==> src/rtl/bitstream_word_packer.sv <==
// bitstream_word_packer
//   Packs an MSB-first byte stream into 32-bit configuration words, buffers
//   them in a small word FIFO and replays each one as a paced
//   SelfWriteData / SelfWriteStrobe transaction. SelfWriteData is stable for
//   SETUP_CYCLES before the one-cycle strobe and stays put until the next pop.
//   Optional feature macro: SYNC_DETECT_EN (hunt for SYNC_WORD before packing).
module bitstream_word_packer #(
    parameter int          FIFO_DEPTH   = 4,
    parameter int          SETUP_CYCLES = 2,
    parameter int          GAP_CYCLES   = 2,
    parameter logic [31:0] SYNC_WORD    = 32'hFAB0_FAB1
) (
    input  logic        CLK,
    input  logic        resetn,
    input  logic        byte_valid,
    input  logic [7:0]  byte_data,
    output logic        byte_ready,
    input  logic        flush,
    output logic [31:0] SelfWriteData,
    output logic        SelfWriteStrobe,
    output logic        busy,
    output logic        synced,
    output logic [15:0] word_count
);

    localparam int PTR_W = $clog2(FIFO_DEPTH);
    localparam int CNT_W = 16;

    localparam logic [1:0] ST_IDLE   = 2'd0;
    localparam logic [1:0] ST_SETUP  = 2'd1;
    localparam logic [1:0] ST_STROBE = 2'd2;
    localparam logic [1:0] ST_GAP    = 2'd3;

    // Packer state
    logic [1:0]  k_q, k_d;
    logic [31:0] word_q, word_d;
    logic        push;
    logic [31:0] push_word;

    // Word FIFO (extra pointer bit distinguishes full from empty)
    logic [31:0]    fifo_mem [FIFO_DEPTH];
    logic [PTR_W:0] wr_ptr_q, rd_ptr_q;
    logic           fifo_empty, fifo_full, pop;

    // Output sequencer
    logic [1:0]       state_q, state_d;
    logic [CNT_W-1:0] cnt_q, cnt_d;
    logic [31:0]      data_q, data_d;
    logic [15:0]      wcnt_q, wcnt_d;
    logic             strobe_q;

    logic accept, flush_ok;

    assign fifo_empty = (wr_ptr_q == rd_ptr_q);
    assign fifo_full  = (wr_ptr_q[PTR_W] != rd_ptr_q[PTR_W]) &&
                        (wr_ptr_q[PTR_W-1:0] == rd_ptr_q[PTR_W-1:0]);
    assign byte_ready = !fifo_full;
    assign accept     = byte_valid && byte_ready;
    assign flush_ok   = flush && byte_ready;
    assign pop        = (state_q == ST_IDLE) && !fifo_empty;

`ifdef SYNC_DETECT_EN
    logic [31:0] window_q, window_d;
    logic        synced_q, synced_d;
    assign synced = synced_q;
`else
    assign synced = 1'b1;
`endif

    logic [31:0] merged;
    logic [1:0]  k_next;

    // Byte packing (and header hunt when enabled): decide the next partial
    // word and whether a finished or flushed word enters the FIFO this cycle.
    always_comb begin
        // NOTE: every signal written here gets a default first so no latch is inferred.
        k_d       = k_q;
        word_d    = word_q;
        push      = 1'b0;
        push_word = word_q;
        // A new word starts from zero so that flush padding is implicit.
        merged    = (k_q == 2'd0) ? 32'h0 : word_q;
        if (accept) begin
            case (k_q)
                2'd0:    merged[31:24] = byte_data;
                2'd1:    merged[23:16] = byte_data;
                2'd2:    merged[15:8]  = byte_data;
                default: merged[7:0]   = byte_data;
            endcase
        end
        k_next = accept ? k_q + 2'd1 : k_q;
`ifdef SYNC_DETECT_EN
        window_d = window_q;
        synced_d = synced_q;
        if (!synced_q) begin
            // Hunting: slide every accepted byte through the window; flush ignored.
            if (accept) begin
                window_d = {window_q[23:0], byte_data};
                if (window_d == SYNC_WORD) begin
                    push      = 1'b1;
                    push_word = SYNC_WORD;
                    synced_d  = 1'b1;
                    k_d       = 2'd0;
                end
            end
        end else begin
`endif
            word_d = merged;
            k_d    = k_next;
            if (accept && (k_q == 2'd3)) begin
                push      = 1'b1;
                push_word = merged;
            end else if (flush_ok && (k_next != 2'd0)) begin
                // Byte (if any) already merged; unused low bytes are zero.
                push      = 1'b1;
                push_word = merged;
                k_d       = 2'd0;
            end
`ifdef SYNC_DETECT_EN
        end
`endif
    end

    // Packer registers
    always_ff @(posedge CLK or negedge resetn) begin
        if (!resetn) begin
            // NOTE: sequential state uses non-blocking assignments only.
            k_q    <= 2'd0;
            word_q <= 32'h0;
`ifdef SYNC_DETECT_EN
            window_q <= 32'h0;
            synced_q <= 1'b0;
`endif
        end else begin
            k_q    <= k_d;
            word_q <= word_d;
`ifdef SYNC_DETECT_EN
            window_q <= window_d;
            synced_q <= synced_d;
`endif
        end
    end

    // FIFO storage
    always_ff @(posedge CLK) begin
        // NOTE: storage is not reset; the pointers alone define what is valid.
        if (push) fifo_mem[wr_ptr_q[PTR_W-1:0]] <= push_word;
    end

    // FIFO pointers
    always_ff @(posedge CLK or negedge resetn) begin
        if (!resetn) begin
            wr_ptr_q <= '0;
            rd_ptr_q <= '0;
        end else begin
            if (push) wr_ptr_q <= wr_ptr_q + 1'b1;
            if (pop)  rd_ptr_q <= rd_ptr_q + 1'b1;
        end
    end

    // Output sequencer: pop, hold data for setup, strobe once, then back off.
    always_comb begin
        state_d = state_q;
        cnt_d   = cnt_q;
        data_d  = data_q;
        wcnt_d  = wcnt_q;
        case (state_q)
            ST_IDLE: begin
                if (!fifo_empty) begin
                    data_d  = fifo_mem[rd_ptr_q[PTR_W-1:0]];
                    state_d = ST_SETUP;
                    cnt_d   = '0;
                end
            end
            ST_SETUP: begin
                if (cnt_q == CNT_W'(SETUP_CYCLES - 1)) state_d = ST_STROBE;
                else                                    cnt_d   = cnt_q + 1'b1;
            end
            ST_STROBE: begin
                if (wcnt_q != 16'hFFFF) wcnt_d = wcnt_q + 16'd1;
                cnt_d   = '0;
                state_d = (GAP_CYCLES == 0) ? ST_IDLE : ST_GAP;
            end
            default: begin
                if (cnt_q == CNT_W'(GAP_CYCLES - 1)) state_d = ST_IDLE;
                else                                  cnt_d   = cnt_q + 1'b1;
            end
        endcase
    end

    // Sequencer registers; the strobe is registered so it is glitch-free.
    always_ff @(posedge CLK or negedge resetn) begin
        if (!resetn) begin
            state_q  <= ST_IDLE;
            cnt_q    <= '0;
            data_q   <= 32'h0;
            wcnt_q   <= 16'h0;
            strobe_q <= 1'b0;
        end else begin
            state_q  <= state_d;
            cnt_q    <= cnt_d;
            data_q   <= data_d;
            wcnt_q   <= wcnt_d;
            strobe_q <= (state_d == ST_STROBE);
        end
    end

    assign SelfWriteData   = data_q;
    assign SelfWriteStrobe = strobe_q;
    assign word_count      = wcnt_q;
    assign busy            = (k_q != 2'd0) || !fifo_empty || (state_q != ST_IDLE);

endmodule

==> config.mk <==
export PLATFORM = ihp-sg13g2
export DESIGN_NAME = bitstream_word_packer
export DESIGN_NICKNAME = d
export VERILOG_FILES = /design/src/rtl/bitstream_word_packer.sv
export SDC_FILE = /design/constraint.sdc
export NUM_CORES = 1
export LEC_CHECK = 0
export BUFFER_PORTS_ARGS = -buffer_cell sg13g2_buf_2
export CAP_MARGIN = 5
export CORE_MARGIN = 20
export CORE_UTILIZATION = 60
export DETAILED_ROUTE_END_ITERATION = 8
export PLACE_DENSITY = 0.88
export SETUP_SLACK_MARGIN = 0.5
export SLEW_MARGIN = 20
export SYNTH_ARGS = -nofsm -noshare
export SYNTH_HDL_FRONTEND = slang
export SYNTH_SLANG_ARGS = --single-unit
==> constraint.sdc <==
create_clock -name CLK -period 1.6 [get_ports CLK]
set_input_delay 0.32 -clock CLK [delete_from_list [all_inputs] [get_ports CLK]]
set_output_delay 0.32 -clock CLK [all_outputs]
set_load 0.05 [all_outputs]
==> results.md <==
- The quantity of I/O buffers inserted on ports is 62.
- The CTS clock-pin slew for the worst setup and hold paths is 0.03 ns.
- The routed via count divided by cell count is 7.26.
- The initial utilization of the core area, before any placement, comes to 0.616.
- The worst path setup slack after routing is -0.0686 ns.
- The type of the worst min-delay path is register to register.
- Summed over all cells, the static leakage comes to 647 nW.
- The post-synthesis sequential element count is 235.
- The synthesized netlist contains 35 unique library cells.
- Dividing the final minimum period by the clock period gives 1.04.
- In the routed design, unresolved DRC markers number 0.
- The final clock skew is 0.00949 ns.
- The wire length per cell is 37.9 microns.
- The utilization after layout is 0.824.
- The count of H-tree levels built during CTS is 3.
- The number of antenna diodes in the final layout is 0.
- The final-report setup violation count is 1.
- The largest net degree at the start of global routing is 9.
- The half-perimeter wire length after placement is 26200 microns.
- The number of antenna violations at the first check in global routing is 0.
- The worst relative slew slack is 0.861.
- The netlist area before placement is 19900 sq um.
- STA classifies the critical path startpoint as a register.
- The iteration count of the initial detailed-routing pass is 5.
- The floorplan step set the die height to 222 microns.
- Data on the critical path is required at its endpoint by 1.72 ns.
- At the end of routability-driven placement, the weighted congestion stood at 0.492.
- The all-layer global routing usage is 0.125.
- The die outline area is 49400 sq um.
- Excluding fillers, the count of instances in the completed layout stands at 1429.
- The placed instances occupy a cell area of 21800 sq um.
- The via count of the first global-routing pass was 9405.
- The clock network power share is 0.205.
- The share of total power in sequential cells is 0.449.
- The standard-cell row count is 47.
- Internal power comes to 18.3 mW.
- Across the run, the number of max-cap violations was 0.
- After detailed routing, the total wire length is 54100 microns.
- The worst setup path category is register to register.
- The count of nets left with antenna violations after detail routing is 0.
- Counting tap cells, the placed design contains a total of 1233 instances.
- In this run the count of I/O pins placed on the die edge is 64.
- The sum of negative setup slack is -0.0686 ns.
- Of the cells placed in the final design, the portion with a size suffix greater than 1 is 0.261.
- The total number of tap cells is 0.
- Setup repair after global routing could not meet its margin everywhere.
- The filler cell count is 894.
- The share of the Yosys chip area taken by registers is 0.578.
- The final number of max-transition violations is 0.
- CTS placed an instance of buf_8 at the clock tree root.
- The max-fanout violation count is 0.
- STA classifies the critical path endpoint as a register.
- The switching power is 7.35 mW.
- For the finished layout, the period the worst path requires is 1.67 ns.
- The worst supply voltage drop on vdd is 13100 uV.
- The combinational cell fraction of total power is 0.346.
- The flow ran to the end, but the final reports show violations.
- The total vias in the final route is 10380.
- With fillers left out, the area of the finished cells amounts to 26600 sq um.
- The top fanout value on the critical path is 6.
- The final layout contains 1440 nets.
- The average size of a mapped cell is 19.8 sq um.
- Of the total power, the share spent switching nets is 0.287.
- The cell count after synthesis is 1006.
- The die boundary width is 222 microns.
- The number of buffers on the longest clock path is 3.
- The critical path data arrival time is 1.79 ns.
- For the pin with the worst max-slew slack, the measured transition is 0.348 ns.
- Clock tree synthesis found a total of 235 sinks.
- The region available for standard cell placement spans 32300 sq um.
- The final reports fail on setup timing.
- Global routing finished with a remaining overflow of 0.
- The detailed router finished its first iteration with 1180 violations.
- The number of hold buffers added after CTS is 0.
- The area growth from synthesis to layout is 33.8%.
- In this run, CTS created clock tree buffers numbering 39.
- The sum of internal, switching and leakage power is 25.6 mW.
- The Yosys warning count is 1.
- The global-route wire length before repair is 70800 microns.
- The number of failing hold endpoints at the final stage is 0.
- For this design the ratio of total power to cell area is 963 nW/um^2.
- TritonCTS built the clock tree.
- Clock latency on the worst-skew pair, taken at its later pin, is 0.30 ns.
- The top achievable clock speed is 599 MHz.
power groups by stage:
stage / registers (mW) / clock network [mW] / logic, mW
finish: 11.5 / 5.26 / 8.86
global route: 11.6 / 5.43 / 9.23
CTS: 11.4 / 5.13 / 7.44
detailed placement: 11.4 / 0 / 5.68
global placement: 11.3 / 0 / 5.47
floorplan: 11.7 / 0 / 4.31
kinds of logic after synthesis:
| logic type | after synthesis | share of synthesized area |
|---|---|---|
| and+or+nand+nor | 297 | 0.124 |
| muxes | 81 | 0.106 |
| AOI/OAI and AO/OA | 247 | 0.119 |
| DFF | 235 | 0.578 |
| other | 1 | 0.000365 |
| buffers and inverters | 110 | 0.0478 |
| xor gates and xnor gates | 35 | 0.0255 |
path summary, 6_finish.rpt:
| path | from | endpoint | slack, ns | cells past startpoint |
|---|---|---|---|---|
| setup / recovery | rd_ptr_q[1] | fifo_mem[0][13] | -0.07 | 11 |
| hold / removal | word_count[8] | word_count[8] | 0.28 | 1 |
| setup reg to reg | rd_ptr_q[1] | fifo_mem[0][13] | -0.07 | 11 |
| hold reg to reg | word_count[8] | word_count[8] | 0.28 | 1 |
| max in group asynchronous | resetn | word_q[14] | 0.79 | 3 |
| min in group asynchronous | resetn | word_q[23] | 0.29 | 1 |
layout by cell type (no fill, tap or decap), types with 27 or more instances in the layout:
master	n
dfrbpq_1	207
o21ai_1	140
tiehi	129
buf_1	129
nand2_1	126
buf_2	122
a22oi_1	57
buf_16	56
buf_8	54
mux2_1	49
mux4_1	32
nor2_2	29
dfrbpq_2	28
and2_1	27
synthesized netlist by cell type (all sizes together):
library cell,instances,area [sq um]
nor2,44,323
nand2,145,1060
tiehi,1,7.26
nor2b,19,172
and3,3,38.1
nor4,7,87.1
nand3,20,181
nand2b,3,27.2
and2,29,263
a21oi,45,408
mux2,49,889
mux4,32,1220
nand3b,3,38.1
xor2,12,174
a221oi,1,14.5
xnor2,23,334
inv,23,127
buf,87,826
and4,4,58.1
nor3,5,52.6
nand4,11,120
a21o,4,50.8
or3,2,25.4
dfrbpq,235,11500
o21ai,140,1270
or2,2,18.1
a22oi,57,618
metal layers:
layer   up-vias  wire (microns)  GRT usage
Metal5        -             184   0.000285
Metal4       35            6820     0.0150
Metal3      900           20900      0.175
Metal2     4979           26200      0.329
Metal1     4466               -          -
metrics by stage:
| step | worst slack [ns] | hold WS (ns) |
|---|---|---|
| after floorplan | 0.381 | 0.262 |
| after detailed placement | -0.00969 | 0.275 |
| final | -0.0686 | 0.281 |
| after global routing | -0.0714 | 0.257 |
| after CTS | 0.133 | 0.251 |
| after global placement | 0.0633 | 0.270 |
flip-flops by register name, indices dropped and copies added, names as in the netlist:
name             flops
fifo_mem           128
SelfWriteData       32
word_q              32
cnt_q               16
word_count          16
rd_ptr_q             3
wr_ptr_q             3
k_q                  2
state_q              2
SelfWriteStrobe      1
layout make-up:
cell class | instances | area (sq um) | area share
clock buffer | 42 | 1710 | 0.0642
inverter | 23 | 145 | 0.00545
multi-input combinational | 660 | 7830 | 0.294
sequential | 235 | 11600 | 0.434
tie | 129 | 936 | 0.0351
timing repair buffer | 340 | 4450 | 0.167
critical path: stages (launching register included):
cell	delay [ns]
dfrbpq_2	0.19
xnor2_1	0.13
buf_2	0.11
and3_2	0.18
inv_8	0.06
buf_8	0.08
nand3b_1	0.04
buf_4	0.12
buf_2	0.09
buf_8	0.07
a22oi_1	0.14
o21ai_1	0.25
timing repair:
action	4_1_cts	5_1_grt
resized for setup	207	68
setup buffers	89	65
endpoints found under the setup margin	228	231
pin swaps	86	74
Note: power is estimated with default switching activity, not from simulation.
